--- src/rtl/lsu_pkg.sv ---
// Shared definitions for the load/store unit: access-type encodings, FSM states and
// legality/alignment helpers used by lsu_hs and lsu_align.
package lsu_pkg;

    localparam logic [2:0] RW_B  = 3'd0;
    localparam logic [2:0] RW_H  = 3'd1;
    localparam logic [2:0] RW_W  = 3'd2;
    localparam logic [2:0] RW_D  = 3'd3;
    localparam logic [2:0] RW_BU = 3'd4;
    localparam logic [2:0] RW_HU = 3'd5;
    localparam logic [2:0] RW_WU = 3'd6;

    typedef enum logic [1:0] {
        ST_IDLE = 2'd0,
        ST_REQ  = 2'd1,
        ST_WAIT = 2'd2,
        ST_RESP = 2'd3
    } lsu_state_e;

    // Type 7, unsigned stores and 64-bit-only types on a 32-bit datapath are rejected.
    function automatic logic is_legal(input logic [2:0] rw_type, input logic we, input int xlen);
        logic ok;
        ok = 1'b1;
        if (rw_type == 3'd7) begin
            ok = 1'b0;
        end else if (we && (rw_type >= RW_BU)) begin
            ok = 1'b0;
        end else if ((xlen == 32) && ((rw_type == RW_D) || (rw_type == RW_WU))) begin
            ok = 1'b0;
        end else begin
            ok = 1'b1;
        end
        return ok;
    endfunction

    function automatic logic is_aligned(input logic [2:0] rw_type, input logic [2:0] addr_lo);
        logic ok;
        ok = 1'b1;
        case (rw_type)
            RW_H, RW_HU: ok = (addr_lo[0] == 1'b0);
            RW_W, RW_WU: ok = (addr_lo[1:0] == 2'b00);
            RW_D:        ok = (addr_lo == 3'b000);
            default:     ok = 1'b1;
        endcase
        return ok;
    endfunction

endpackage

--- src/rtl/lsu_align.sv ---
// Byte-lane steering for the load/store unit: store byte enables and data placement,
// and load extraction with sign/zero extension.
module lsu_align
    import lsu_pkg::*;
#(
    parameter int XLEN = 64
) (
    input  logic [2:0]                  i_st_type,
    input  logic [$clog2(XLEN/8)-1:0]   i_st_off,
    input  logic [XLEN-1:0]             i_st_wdata,
    output logic [XLEN/8-1:0]           o_be,
    output logic [XLEN-1:0]             o_wdata,
    input  logic [2:0]                  i_ld_type,
    input  logic [$clog2(XLEN/8)-1:0]   i_ld_off,
    input  logic [XLEN-1:0]             i_ld_rdata,
    output logic [XLEN-1:0]             o_ld_data
);

    localparam int NB = XLEN / 8;

    logic [NB-1:0]   w_mask;
    logic [XLEN-1:0] w_shift;

    // Lane mask sized by access width, then moved up to the addressed lane
    always_comb begin
        w_mask = {NB{1'b0}};
        case (i_st_type)
            RW_B, RW_BU: w_mask = NB'(1);
            RW_H, RW_HU: w_mask = NB'(3);
            RW_W, RW_WU: w_mask = NB'(15);
            RW_D:        w_mask = {NB{1'b1}};
            default:     w_mask = {NB{1'b0}};
        endcase
    end

    assign o_be    = w_mask << i_st_off;
    assign o_wdata = i_st_wdata << {i_st_off, 3'b000};
    assign w_shift = i_ld_rdata >> {i_ld_off, 3'b000};

    // Load result: low bytes of the shifted beat, extended per access type
    always_comb begin
        o_ld_data = {XLEN{1'b0}};
        case (i_ld_type)
            RW_B:    o_ld_data = XLEN'($signed(w_shift[7:0]));
            RW_H:    o_ld_data = XLEN'($signed(w_shift[15:0]));
            RW_W:    o_ld_data = XLEN'($signed(w_shift[31:0]));
            RW_BU:   o_ld_data = XLEN'(w_shift[7:0]);
            RW_HU:   o_ld_data = XLEN'(w_shift[15:0]);
            RW_WU:   o_ld_data = XLEN'(w_shift[31:0]);
            RW_D:    o_ld_data = w_shift;
            default: o_ld_data = {XLEN{1'b0}};
        endcase
    end

endmodule

--- src/rtl/lsu_hs.sv ---
// Load/store unit with request/grant/response memory handshake and core stall.
// Optional bus timeout is built when LSU_TIMEOUT_EN is defined.
module lsu_hs
    import lsu_pkg::*;
#(
    parameter int XLEN           = 64,
    parameter int ADDR_W         = 32,
    parameter int TIMEOUT_CYCLES = 255
) (
    input  logic                 clk,
    input  logic                 rst,
    input  logic                 req_valid,
    output logic                 req_ready,
    input  logic                 req_we,
    input  logic [2:0]           req_rw_type,
    input  logic [ADDR_W-1:0]    req_addr,
    input  logic [XLEN-1:0]      req_wdata,
    output logic                 resp_valid,
    output logic [XLEN-1:0]      resp_rdata,
    output logic                 resp_err,
    output logic                 mem_req,
    output logic                 mem_we,
    output logic [ADDR_W-1:0]    mem_addr,
    output logic [XLEN/8-1:0]    mem_be,
    output logic [XLEN-1:0]      mem_wdata,
    input  logic                 mem_gnt,
    input  logic                 mem_rvalid,
    input  logic [XLEN-1:0]      mem_rdata,
    input  logic                 mem_err
);

    localparam int NB   = XLEN / 8;
    localparam int OFFW = $clog2(NB);

    lsu_state_e         r_state;
    logic               r_req_ready;
    logic               r_we;
    logic [2:0]         r_type;
    logic [OFFW-1:0]    r_off;
    logic               r_resp_valid;
    logic               r_resp_err;
    logic [XLEN-1:0]    r_resp_rdata;
    logic               r_mem_req;
    logic               r_mem_we;
    logic [ADDR_W-1:0]  r_mem_addr;
    logic [NB-1:0]      r_mem_be;
    logic [XLEN-1:0]    r_mem_wdata;

    logic               w_ok;
    logic               w_timeout;
    logic [ADDR_W-1:0]  w_addr_aligned;
    logic [NB-1:0]      w_be;
    logic [XLEN-1:0]    w_wdata;
    logic [XLEN-1:0]    w_ld_data;

    assign w_ok           = is_legal(req_rw_type, req_we, XLEN) && is_aligned(req_rw_type, req_addr[2:0]);
    assign w_addr_aligned = {req_addr[ADDR_W-1:OFFW], {OFFW{1'b0}}};

    // Store side works on the incoming request so mem_* can be registered at accept
    lsu_align #(
        .XLEN (XLEN)
    ) u_align (
        .i_st_type  (req_rw_type),
        .i_st_off   (req_addr[OFFW-1:0]),
        .i_st_wdata (req_wdata),
        .o_be       (w_be),
        .o_wdata    (w_wdata),
        .i_ld_type  (r_type),
        .i_ld_off   (r_off),
        .i_ld_rdata (mem_rdata),
        .o_ld_data  (w_ld_data)
    );

`ifdef LSU_TIMEOUT_EN
    localparam int CNT_W = $clog2(TIMEOUT_CYCLES + 1);
    logic [CNT_W-1:0] r_cnt;

    // Cycles spent with a bus transaction outstanding; zero whenever none is
    always_ff @(posedge clk or posedge rst) begin
        if (rst) begin
            r_cnt <= {CNT_W{1'b0}};
        end else if ((r_state == ST_REQ) || (r_state == ST_WAIT)) begin
            r_cnt <= r_cnt + CNT_W'(1);
        end else begin
            r_cnt <= {CNT_W{1'b0}};
        end
    end

    assign w_timeout = (r_cnt == CNT_W'(TIMEOUT_CYCLES - 1));
`else
    assign w_timeout = 1'b0;
`endif

    // Access sequencer; every output is a register updated on state transitions
    always_ff @(posedge clk or posedge rst) begin
        if (rst) begin
            r_state      <= ST_IDLE;
            r_req_ready  <= 1'b1;
            r_we         <= 1'b0;
            r_type       <= 3'd0;
            r_off        <= {OFFW{1'b0}};
            r_resp_valid <= 1'b0;
            r_resp_err   <= 1'b0;
            r_resp_rdata <= {XLEN{1'b0}};
            r_mem_req    <= 1'b0;
            r_mem_we     <= 1'b0;
            r_mem_addr   <= {ADDR_W{1'b0}};
            r_mem_be     <= {NB{1'b0}};
            r_mem_wdata  <= {XLEN{1'b0}};
        end else begin
            case (r_state)
                ST_IDLE: begin
                    if (req_valid) begin
                        r_req_ready <= 1'b0;
                        r_we        <= req_we;
                        r_type      <= req_rw_type;
                        r_off       <= req_addr[OFFW-1:0];
                        if (w_ok) begin
                            r_state     <= ST_REQ;
                            r_mem_req   <= 1'b1;
                            r_mem_we    <= req_we;
                            r_mem_addr  <= w_addr_aligned;
                            r_mem_be    <= w_be;
                            r_mem_wdata <= w_wdata;
                        end else begin
                            // Rejected access answers immediately without touching the bus
                            r_state      <= ST_RESP;
                            r_resp_valid <= 1'b1;
                            r_resp_err   <= 1'b1;
                            r_resp_rdata <= {XLEN{1'b0}};
                        end
                    end
                end
                ST_REQ: begin
                    if (mem_gnt) begin
                        r_state   <= ST_WAIT;
                        r_mem_req <= 1'b0;
                        r_mem_we  <= 1'b0;
                        r_mem_be  <= {NB{1'b0}};
                    end else if (w_timeout) begin
                        r_state      <= ST_RESP;
                        r_mem_req    <= 1'b0;
                        r_mem_we     <= 1'b0;
                        r_mem_be     <= {NB{1'b0}};
                        r_resp_valid <= 1'b1;
                        r_resp_err   <= 1'b1;
                        r_resp_rdata <= {XLEN{1'b0}};
                    end
                end
                ST_WAIT: begin
                    if (mem_rvalid) begin
                        r_state      <= ST_RESP;
                        r_resp_valid <= 1'b1;
                        r_resp_err   <= mem_err;
                        r_resp_rdata <= (mem_err || r_we) ? {XLEN{1'b0}} : w_ld_data;
                    end else if (w_timeout) begin
                        r_state      <= ST_RESP;
                        r_resp_valid <= 1'b1;
                        r_resp_err   <= 1'b1;
                        r_resp_rdata <= {XLEN{1'b0}};
                    end
                end
                ST_RESP: begin
                    r_state      <= ST_IDLE;
                    r_req_ready  <= 1'b1;
                    r_resp_valid <= 1'b0;
                    r_resp_err   <= 1'b0;
                    r_resp_rdata <= {XLEN{1'b0}};
                end
                default: begin
                    r_state      <= ST_IDLE;
                    r_req_ready  <= 1'b1;
                    r_resp_valid <= 1'b0;
                    r_resp_err   <= 1'b0;
                    r_mem_req    <= 1'b0;
                end
            endcase
        end
    end

    assign req_ready  = r_req_ready;
    assign resp_valid = r_resp_valid;
    assign resp_err   = r_resp_err;
    assign resp_rdata = r_resp_rdata;
    assign mem_req    = r_mem_req;
    assign mem_we     = r_mem_we;
    assign mem_addr   = r_mem_addr;
    assign mem_be     = r_mem_be;
    assign mem_wdata  = r_mem_wdata;

endmodule
--- config.mk ---
export PLATFORM = ihp-sg13g2
export DESIGN_NAME = lsu_hs
export DESIGN_NICKNAME = d
export VERILOG_FILES = /design/src/rtl/lsu_pkg.sv /design/src/rtl/lsu_align.sv /design/src/rtl/lsu_hs.sv
export SDC_FILE = /design/constraint.sdc
export NUM_CORES = 1
export LEC_CHECK = 0
export ABC_AREA = 1
export BUFFER_PORTS_ARGS = -buffer_cell sg13g2_buf_2
export CAP_MARGIN = 20
export CORE_AREA = 20 20 192 281
export CTS_CLUSTER_DIAMETER = 200
export DETAILED_ROUTE_END_ITERATION = 10
export DIE_AREA = 0 0 212 301
export GPL_ROUTABILITY_DRIVEN = 0
export PLACE_DENSITY = 0.71
export SETUP_SLACK_MARGIN = 0.15
export SLEW_MARGIN = 10
export SYNTH_ARGS = -nofsm -noshare
export SYNTH_HDL_FRONTEND = slang
export SYNTH_SLANG_ARGS = --single-unit
--- constraint.sdc ---
create_clock -name clk -period 4.86 [get_ports clk]
set_clock_uncertainty 0.1 [all_clocks]
set_input_delay 0.972 -clock clk [delete_from_list [all_inputs] [get_ports clk]]
set_output_delay 0.972 -clock clk [all_outputs]
set_load 0.01 [all_outputs]
# Yosys cells after proc, flatten, opt, wreduce, memory -nomap -nowiden
# Cells that the tools add are included.
dict set report classes {
  add_sub_neg 0
  multipliers 0
  div 0
  n_lt_le_gt_ge 1
  n_eq_ne 21
  n_shift 3
  n_mux 34
  bitwise_logic 2
  reduce_logical 19
}
# operator n
set op_table {}
lappend op_table {{one-hot mux 64 bit (7 select lines)} 1}
lappend op_table {{2-to-1 mux 64 bit} 4}
lappend op_table {{one-hot mux 64 bit (3 select lines)} 1}
lappend op_table {{left shift 64 x 6 -> 64 bit} 1}
lappend op_table {{right shift 64 x 6 -> 64 bit} 1}
lappend op_table {{one-hot mux 8 bit (4 select lines)} 1}
lappend op_table {{2-to-1 mux 8 bit} 3}
lappend op_table {{equality test 3 bit (second input constant)} 7}
lappend op_table {{one-hot mux 8 bit (2 select lines)} 1}
lappend op_table {{equality test 3 x 2 -> 1 bit (second input constant)} 4}
lappend op_table {{2-to-1 mux 1 bit} 12}
lappend op_table {{!= test 2 bit (second input constant)} 5}
lappend op_table {{zero test 3 bit} 3}
lappend op_table {{one-hot mux 1 bit (3 select lines)} 3}
lappend op_table {{2-to-1 mux 2 bit} 4}
lappend op_table {{one-hot mux 2 bit (4 select lines)} 1}
lappend op_table {{AND reduction 4 bit} 2}
lappend op_table {{left shift 8 x 3 -> 8 bit} 1}
lappend op_table {{equality test 3 x 1 -> 1 bit (second input constant)} 2}
lappend op_table {{one-hot mux 1 bit (2 select lines)} 3}
lappend op_table {{AND reduction 3 bit} 2}
lappend op_table {{OR reduction 2 bit} 3}
lappend op_table {{equality test 2 bit (second input constant)} 2}
lappend op_table {{zero test 2 bit} 2}
lappend op_table {{7 further kinds} 11}
dict set report word_totals {
  regBits 179
  latchBits 0
  ramBits 0
  mem_bits_ro 0
  in_bits 170
  output_inout_bits 173
  word_cells 93
  n_memories 0
}

# Logic depth before layout (Yosys ltp)
# Gate-level depths: netlist of run 1.
dict set report depth {
  depth_word 8
  depth_mapped 12
  ltp_nobuf 9
}

# By module
# Synthesis of run 1 repeated with hierarchy kept, for this count alone.
dict set report unflattened {
  hier_cells 1750
  hier_area_um2 22814.0
}
# mod n_inst cells_each area_per_inst_um2 seq_area_each_um2
set by_module_without_submodules {}
lappend by_module_without_submodules {lsu_hs 1 892 15351.6 8769.0}
lappend by_module_without_submodules {lsu_align 1 858 7462.4 0.0}

# Worst setup path before layout of run 1
# Ideal clock, no wire load.
dict set report synth_timing {
  kind {input port to flip-flop}
  start {input port req_addr[1]}
  end {register r_mem_addr[14] (netlist: mem_addr[14])}
  setup_time_ns 0.122
  arrival_time_ns 1.824
  t_required_ns 4.638
  setup_slack_ns 2.814
  path_stages 7
  n_path_buf 3
  path_cell_list {buf_2 -> a221oi_1 -> nand2_2 -> nor3_2 -> buf_8 -> buf_2 -> mux2_1}
}
dict set report synth_via {
  elab_chain_cells 4
  elab_cells_between_ends 5
  classes_between {mux: 1; reduce/logical: 4}
}
# item line_no
set synth_lines {}
lappend synth_lines {{from (decl)} lsu_hs.sv:16} ;# input logic [ADDR_W-1:0] req_addr,
lappend synth_lines {{zero test 3 bit or zero test 2 bit (tied branches)} {lsu_pkg.sv:42, lsu_pkg.sv:41}}
lappend synth_lines {{one-hot mux 1 bit (3 select lines) (*)} lsu_pkg.sv:39} ;# case (rw_type)
lappend synth_lines {{logical AND 1 bit (*)} lsu_hs.sv:56} ;# assign w_ok = is_legal(req_rw_type, req_we, XLEN) && is_aligned(req_rw_type, req_addr[2:0]);
lappend synth_lines {{AND reduction 3 bit (no line) (*)} --}
lappend synth_lines {{to (signal assigned)} lsu_hs.sv:107} ;# r_mem_addr <= {ADDR_W{1'b0}};
lappend synth_lines {{to (signal assigned)} lsu_hs.sv:122} ;# r_mem_addr <= w_addr_aligned;
lappend synth_lines {{to (decl)} lsu_hs.sv:45} ;# logic [ADDR_W-1:0] r_mem_addr;
# Mark *: on every way between the ends. The rest lies on a longest branch, timed or not.
# A chain may end at the register's enable or synchronous reset.

# Worst setup path in the final report of run 1
dict set report layout_timing {
  start {input port req_rw_type[2]}
  end {register r_mem_wdata[50] (netlist: mem_wdata[50])}
}
dict set report layout_via {
  elab_chain_cells 6
  elab_cells_between_ends 15
  classes_between {order compare: 1; eq/ne: 6; mux: 3; reduce/logical: 5}
}
# item line_no
set layout_lines {}
lappend layout_lines {{from (decl)} lsu_hs.sv:15} ;# input logic [2:0] req_rw_type,
lappend layout_lines {{>= comparator 3 bit} lsu_pkg.sv:26} ;# end else if (we && (rw_type >= RW_BU)) begin
lappend layout_lines {{logical AND 1 bit} lsu_pkg.sv:26}
lappend layout_lines {{2-to-1 mux 1 bit} lsu_pkg.sv:26}
lappend layout_lines {{2-to-1 mux 1 bit} lsu_pkg.sv:24} ;# if (rw_type == 3'd7) begin
lappend layout_lines {{logical AND 1 bit (*)} lsu_hs.sv:56}
lappend layout_lines {{AND reduction 3 bit (no line) (*)} --}
lappend layout_lines {{to (signal assigned)} lsu_hs.sv:109} ;# r_mem_wdata <= {XLEN{1'b0}};
lappend layout_lines {{to (signal assigned)} lsu_hs.sv:124} ;# r_mem_wdata <= w_wdata;
lappend layout_lines {{to (decl)} lsu_hs.sv:47} ;# logic [XLEN-1:0] r_mem_wdata;
# Marks and branches as above.

==> results, run 1 <==
- The checks that failed: fanout limit.
- The setup violation total in the final timing report is 0.
- The flow ran to the end, but the final reports show violations.
- The via density per instance is 6.161.
- Static timing analysis puts the maximum clock frequency at 381.1 MHz.
- The number of iterations in the first detailed-routing pass is 4.
- The total internal power is 4673 uW.
- The leftover overflow at the end of global routing is 0.
- The sum of negative setup slack is 0 ns.
- The die is 212 um wide.
- The cell area that synthesis handed to floorplanning was 20150 um^2.
- The longest clock path from root to sink contains 3 buffers.
- The via count of the first global-routing pass is 11490.
- The post-layout instance count excluding filler cells is 1939.
- In this run the worst path has a maximum fanout of 8.
- The number of setup buffers added after CTS is 0.
- Clock-pin slew was measured on the worst setup and hold paths at 0.03 ns.
- Once placement finished, the instance area stood at 23320 um^2.
- In the final design database the tool counted 2098 nets.
- Relative to the synthesized area, the layout overhead comes to 23.57%.
- For this design, the CTS-stage hold fixing added 0 buffers.
- For this configuration, the core starts out at a cell density of 0.4562.
- In this run, the number of DRC markers left after iteration 0 of detailed routing was 991.
- The detailed router placed 11950 vias in this run.
- The routed wire length on Metal3 is 25370 um.
- The worst reg-to-reg path cell count is 14.
- The switching portion of total power is 0.3180.
- The Metal2 layer wirelength in the final routing is 29080 um.
- In this run the tool buffered the top-level ports with 339 buffer cells.
- The fraction of final layout cells with drive strength greater than 1 is 0.2114.
- The mean cell area of the mapped netlist is 13.64 um^2.
- The share of total power dissipated in the clock network is 0.217.
- The final-report hold violation count was 0.
- The number of core rows is 68.
- In this run the tightest slew margin relative to its limit is 0.8190.
- The number of placed I/O pins is 343.
- The top-area cell type share of the netlist area is 0.4352.
- The final routed wirelength across all metal layers is 59110 um.
- Dividing the detail-routed wire length by the instance count gives 30.48 um.
- Summed over all nets, the switching power comes to 2180 uW.
- Detailed routing placed a total of 4658 um of wire on Metal4.
- The root buffer cell chosen for the clock tree is sg13g2_buf_8.
- The element type at the critical path start is an input pin.
- Clock tree synthesis inserted a total of 49 buffers.
- The floorplan step set the die height to 301 um.
- The number of max-fanout violations in the final report is 1.
- The clock tree synthesis step divided the H-tree into 5 levels.
- The register-to-register setup slack is 2.57 ns.
- After synthesis, the most frequently instantiated cells are sg13g2_nand2_1, sg13g2_dfrbpq_1, sg13g2_o21ai_1, sg13g2_a21oi_1, sg13g2_inv_1.
- The area of the placeable core is 44170 um^2.
- The portion of the post-synthesis area used by sequential elements is 0.4352.
- The utilization after layout is 0.5637.
- The largest net degree at the start of global routing is 17.
- Subtracting the final worst setup slack from the clock period gives 2.624 ns.
- The DRC violation count after routing is 0.
- The initial antenna violation count is 0.
- The later pin in the worst-skew pair is clocked with a latency of 0.38 ns.
- By instance count, the leading cell after synthesis is sg13g2_nand2_1.
- The cell type with the highest aggregate area in the netlist is sg13g2_dfrbpq_1.
- 0 antenna diodes ended up in the layout.
- Once the clock tree was built, the resizer swapped 0 gates to a different size.
- The startpoint identified for the worst hold timing path is mem_be[0].
- For this run, the number of Yosys warnings is 1.
- In this run, distinct cell masters in the synthesized netlist total 30.
- The primary flip-flop cell chosen by synthesis mapping is sg13g2_dfrbpq_1.
- Across the run, the number of max-cap violations was 0.
- In this run the worst setup path terminates at mem_wdata[50].
- In this run the critical register-to-register path is captured at resp_rdata[12].
- At the pin with the least slew margin, the transition time is 0.4539 ns.
- The data arrival time of the critical path is 2.77 ns.
- Counting flops and latches in the post-synthesis netlist gives 179.
- The final design instance area without fill is 24900 um^2.
- The most critical setup path has its startpoint at req_rw_type[2].
- Sorting the synthesized cells by area gives the leading types as sg13g2_dfrbpq_1, sg13g2_nand2_1, sg13g2_o21ai_1.
- In the synthesized netlist, the number of instances is 1477.
- The full die area is 63810 um^2.
- The worst flop-to-flop path startpoint is r_off[0].
- The number of placed instances with taps included is 1877.
- Setup repair after global routing left no endpoint under its margin.
- The global-route wire length before repair is 85320 um.
- The clock drives 179 sinks.
- The count of nets left with antenna violations once routing finished came out at 0.
- The worst setup path is of the in -> reg kind.
- TritonCTS built the clock tree.
- The number of tapcells is 0.
- The min-delay analysis places its worst path in the category reg -> reg.
- STA puts the critical path data required time at 5.00 ns.
- The power share of the sequential group is 0.437.
- The analysis attributes to cell leakage a power of 1.343 uW.
- For this design the ratio of total power to cell area is 275.3 nW/um^2.
- The part of the total power dissipated in combinational logic is 0.346.
- The final count of pins violating max slew is 0.
- The endpoint kind of the worst setup timing path is a flip-flop.
- The portion of the clock cycle consumed by the worst path in the final layout is 0.5399.
- The global routing usage summed across all routing layers is 0.1207.
- The worst ir drop on vdd is 14.93 mV.
- The tightest hold path in the finished design has a slack of 0.1865 ns.
- After legalization and detailed placement, the total HPWL measured 49890 um.
-- metrics by stage --
step | worst slack [ns] | total power [uW]
2_1_floorplan | 0.5400 | 4466
3_3_place_gp | 1.943 | 5344
3_5_place_dp | 1.890 | 5376
4_1_cts | 2.265 | 6879
5_1_grt | 2.099 | 7230
6_report | 2.236 | 6855
-- flip-flops by register name, indices dropped and copies added (netlist names) --
name	count
mem_addr	29
mem_be	8
mem_req	1
mem_wdata	64
mem_we	1
r_off	3
r_state	2
r_type	3
r_we	1
req_ready	1
resp_err	1
resp_rdata	64
resp_valid	1
-- cells in the final DEF, fill, tap and decap left out, drive strengths merged --
master	Yosys	layout
a21o	6	6
a21oi	138	138
a221oi	11	11
a22oi	8	8
and2	9	9
and3	10	10
buf	118	565
dfrbpq	179	179
inv	119	132
mux2	56	56
nand2	359	359
nand2b	63	63
nand3	92	92
nand3b	1	1
nor2	97	97
nor2b	4	4
nor3	34	34
nor4	1	1
o21ai	171	171
tielo	1	3
-- critical path: stages --
cell and delay, ns:
sg13g2_buf_2 0.07, sg13g2_inv_1 0.08, sg13g2_a21oi_1 0.08, sg13g2_nor2_1 0.08, sg13g2_nand2_2 0.11, sg13g2_nor3_2 0.24, sg13g2_buf_1 0.26, sg13g2_buf_1 0.21
sg13g2_buf_1 0.19, sg13g2_buf_1 0.18, sg13g2_buf_1 0.18, sg13g2_o21ai_1 0.07, sg13g2_o21ai_1 0.04
-- cells by family after synthesis --
family,count (synthesis),share of synthesized area
flops,179,0.4352
other cells,1,0.0003602
mux,56,0.05043
compound gates,334,0.1554
simple gates,670,0.2652
buf+inv,237,0.09338
-- power groups by stage --
| stage | sequential, uW | clock [uW] | combinational, uW |
|---|---|---|---|
| floorplan | 3060 | 0 | 1400 |
| global placement | 3020 | 0 | 2330 |
| detailed placement | 3010 | 0 | 2360 |
| CTS | 3000 | 1510 | 2370 |
| global route | 3050 | 1580 | 2610 |
| finish | 3000 | 1490 | 2370 |
-- area by class of cell --
| type | count | area [um^2] |
|---|---|---|
| multi-input cells | 1060 | 9491 |
| inverters | 119 | 680.4 |
| tie cells | 3 | 21.77 |
| clock inverters | 13 | 70.76 |
| fillers | 2561 | 19270 |
| clock buffers | 49 | 1504 |
| flip-flops and latches | 179 | 8769 |
| repair buffers | 516 | 4360 |
-- per-layer routing --
metal,track usage,part of all wire,up-vias
Metal4,0.01137,0.079,0
Metal1,-,-,5888
Metal5,0,0,-
Metal2,0.3092,0.49,5517
Metal3,0.1785,0.43,541
-- how the worst min path moves through the flow --
| stage | to | slack (ns) | depth (start not counted) |
|---|---|---|---|
| 2_1_floorplan | r_type[1] | 0.19 | 2 |
| 3_3_place_gp | mem_wdata[26] | 0.18 | 2 |
| 3_5_place_dp | mem_be[0] | 0.18 | 2 |
| 4_1_cts | mem_wdata[27] | 0.19 | 2 |
| 5_1_grt | resp_rdata[58] | 0.20 | 2 |
| 6_report | mem_be[0] | 0.19 | 2 |
(Power assumes the default switching activity.)
==> run 2, diff against run 1 <==
- clock period: 4.86 -> 2.5 ns (I/O delays scaled with it)
==> run 2 against run 1 <==
Net effect: the run still ends with fanout limit unresolved; die area unchanged; sequential share of layout area is 0.23 points lower; worst setup slack worse by 1.7 ns; largest cell class unchanged; largest power group unchanged.
==> results, run 2 (synthesis results as in run 1) <==
- The flow ran to the end, but the final reports show violations.
- The checks that failed: fanout limit.
- The master cell of the clock root buffer is sg13g2_buf_8.
- The global-route wire length before repair is 84610 um (-0.83%).
- The number of resized instances in the post-cts repair step came to 0 (unchanged).
- The final antenna diode count is 0 (unchanged).
- The leftover overflow at the end of global routing is 0 (unchanged).
- The buffer and inverter count on the worst path is 4 (-3).
- The remaining number of nets flagged by the antenna check after routing is 0 (unchanged).
- The worst flop-to-flop path endpoint is resp_rdata[11].
- The worst hold slack came to 0.1861 ns (-0.0004160 ns).
- Compared with the post-synthesis result, the final layout area differs by 24.38%.
- The per-cell routed wire length is 30.06 um (-1.4%).
- The width of the chip is 212 um (unchanged).
- The total power came to 13370 uW (+95%).
- The number of buffers on the longest clock path is 3 (unchanged).
- The maximum frequency from static timing analysis is 500.4 MHz.
- The portion of the clock cycle consumed by the worst path in the final layout is 0.7993.
- The measured slew at the worst slew-check pin came to 0.4781 ns (+0.02418 ns).
- The final count of pins violating max slew is 0 (unchanged).
- The worst ir drop on vdd came to 19.27 mV (+29%).
- The largest net degree at the start of global routing came to 17 (unchanged).
- The worst setup path is launched from a flip-flop.
- The number of gates on the worst path with buffers counted is 12 (-1).
- Tracing the worst setup path back leads to its startpoint at r_off[0].
- The global routing usage summed across all routing layers is 0.1193 (-0.001373).
- The number of core rows came to 68 (unchanged).
- The area of the placeable core was 44170 um^2 (unchanged).
- Among all stages on the critical path, the largest delay is contributed by sg13g2_dfrbpq_1.
- STA classifies the critical path endpoint as a flip-flop.
- The final routed wirelength across all metal layers is 58830 um (-0.47%).
- Counting stages on the worst path, the most repeated cell is sg13g2_buf_1.
- The post-placement setup slack is 0.4443 ns (-1.446 ns).
- The number of placed I/O pins is 343 (unchanged).
- TritonCTS built the clock tree.
- The total internal power is 9127 uW (+95%).
- The maximum level of the CTS H-tree came to 5 (unchanged).
- The part of the total power dissipated in combinational logic was 0.349 (+0.003).
- The net load switching power was 4238 uW (+94%).
- The shortest clock period the worst path allows after layout is 1.998 ns.
- The number of max-fanout violations in the final report is 1 (unchanged).
- The min-delay analysis places its worst path in the category reg -> reg.
- The cell class contributing the biggest share of worst-path delay is buffers and inverters.
- In the layout the commonest cells are sg13g2_nand2_1, sg13g2_buf_2, sg13g2_buf_1.
- The leakage dissipation is 1.337 uW (-0.40%).
- The data arrival time of the critical path is 2.14 ns (-0.63 ns).
- The total number of vias is 12070 (+1.0%).
- The CTS clock-pin slew for the worst setup and hold paths came to 0.03 ns (about the same).
- The capturing element of the worst setup path is resp_rdata[11].
- The number of iterations in the first detailed-routing pass is 4 (unchanged).
- The clock group share of total power is 0.215 (-0.002).
- The fraction of final layout cells with drive strength greater than 1 is 0.2177 (+0.006231).
- The full die area is 63810 um^2 (unchanged).
- The sum of negative setup slack came to 0 ns (unchanged).
- The critical path in this run is classified as reg -> reg.
- The post-layout worst setup margin is 0.5017 ns (-1.734 ns).
- Setup repair after global routing left no endpoint under its margin.
- The clock latency of the later-clocked register in the worst-skew pair is 0.37 ns (about the same).
- The DRC violation count after routing is 0 (unchanged).
- The data required time of the worst path is 2.64 ns (-2.36 ns).
- The worst relative slew slack is 0.8093 (-0.009643).
- The worst reg-to-reg path cell count is 12 (-2).
- The y dimension of the die is 301 um (unchanged).
- The switching portion of total power is 0.3171 (-0.0009577).
- The power share of the sequential group is 0.437 (about the same).
- The register-to-register setup slack was 0.50 ns (-2.07 ns).
- The initial antenna violation count is 0 (unchanged).
- The number of max-cap violations is 0 (unchanged).
- The final-report hold violation count was 0 (unchanged).
- The number of DRC markers after the initial detailed-route iteration is 829 (-16%).
- The number of clock sinks is 179 (unchanged).
- The number of setup buffers added after CTS came to 0 (unchanged).
- The setup violation total in the final timing report is 0 (unchanged).
- The power density over the cells is 533.4 nW/um^2 (+94%).
- The library cell used most frequently in the layout, excluding fill and tap cells, is sg13g2_nand2_1.
- The via density per instance is 6.167 (+0.10%).
- The delay of the slowest cell on the worst path is 0.27 ns (about the same).
- The number of port buffers is 339 (unchanged).
- The maximum fanout along the worst path is 8 (unchanged).
- The worst flop-to-flop path startpoint is r_off[0].
- The number of buffers inserted for hold repair after clock tree synthesis is 0 (unchanged).
- The number of tapcells came to 0 (unchanged).
- The TritonCTS buffer count is 49 (unchanged).
- The net count reported at finish is 2116 (+0.86%).
- The via count of the first global-routing pass came to 11490 (-0.035%).
- The total half-perimeter wirelength after legalization and detailed placement is 49640 um (-0.51%).
- Traced cell by cell, the critical path runs through buf_1, buf_1, buf_1, buf_1, nor2_1, nor3_1, a21oi_1, nand2_1, nand3_1, nand2_1, nand2_1, o21ai_1.
- The starting density of the core is 0.4562 (unchanged).
## run 2: changes by cell type in the layout (fill, tap and decap cells not counted)
cell	before	now
sg13g2_buf_2	339	354
sg13g2_inv_4	5	6
sg13g2_buf_1	177	180
sg13g2_inv_1	124	123
## run 2: cell type report
cell class	instances	area, um^2
inverters	119	685.8
tie cells	3	21.77
clock inverters	13	70.76
flip-flops and latches	179	8769
fillers	2517	19110
repair buffers	534	4518
multi-input cells	1060	9491
clock buffers	49	1504
## run 2: power groups by stage
stage	Sequential, uW	Clock (uW)	Combinational [uW]
after floorplan	5920	0	2720
after global placement	5870	0	4540
after detailed placement	5860	0	4640
after CTS	5850	2910	4650
after global routing	5940	3030	5110
final	5840	2870	4660
## run 2: worst register-to-register path, stage by stage, from the launching register on
cell and delay, ns:
sg13g2_dfrbpq_1 0.27, sg13g2_buf_1 0.17, sg13g2_buf_1 0.20, sg13g2_buf_1 0.20, sg13g2_buf_1 0.18, sg13g2_nor2_1 0.09
sg13g2_nor3_1 0.20, sg13g2_a21oi_1 0.07, sg13g2_nand2_1 0.06, sg13g2_nand3_1 0.14, sg13g2_nand2_1 0.07, sg13g2_nand2_1 0.08
sg13g2_o21ai_1 0.05
## run 2: per-layer routing
layer	vias up	GRT usage	share of wire	routed length (um)
Metal5	-	0	0.000051	3
Metal1	5908	-	-	-
Metal4	2	0.01054	0.076	4449
Metal2	5645	0.3045	0.49	28960
Metal3	514	0.1779	0.43	25420
## run 2: worst min-delay path by stage
stage | slack, ns | to | cells after the start | from
final | 0.19 | mem_wdata[17] | 2 | mem_wdata[17]
after global routing | 0.17 | mem_addr[13] | 2 | req_addr[13]
after CTS | 0.17 | mem_addr[5] | 2 | req_addr[5]
after detailed placement | 0.18 | mem_wdata[17] | 2 | mem_wdata[17]
after global placement | 0.18 | mem_be[5] | 2 | mem_be[5]
after floorplan | 0.19 | r_type[1] | 2 | r_type[1]
## run 2: metrics by stage
step	area (um^2)	utilization	std cells
2_1_floorplan	20170	-	1479
3_3_place_gp	23490	0.5317	1895
3_5_place_dp	23490	0.5317	1895
4_1_cts	25060	0.5674	1957
5_1_grt	25060	0.5674	1957
6_report	25060	0.5674	1957
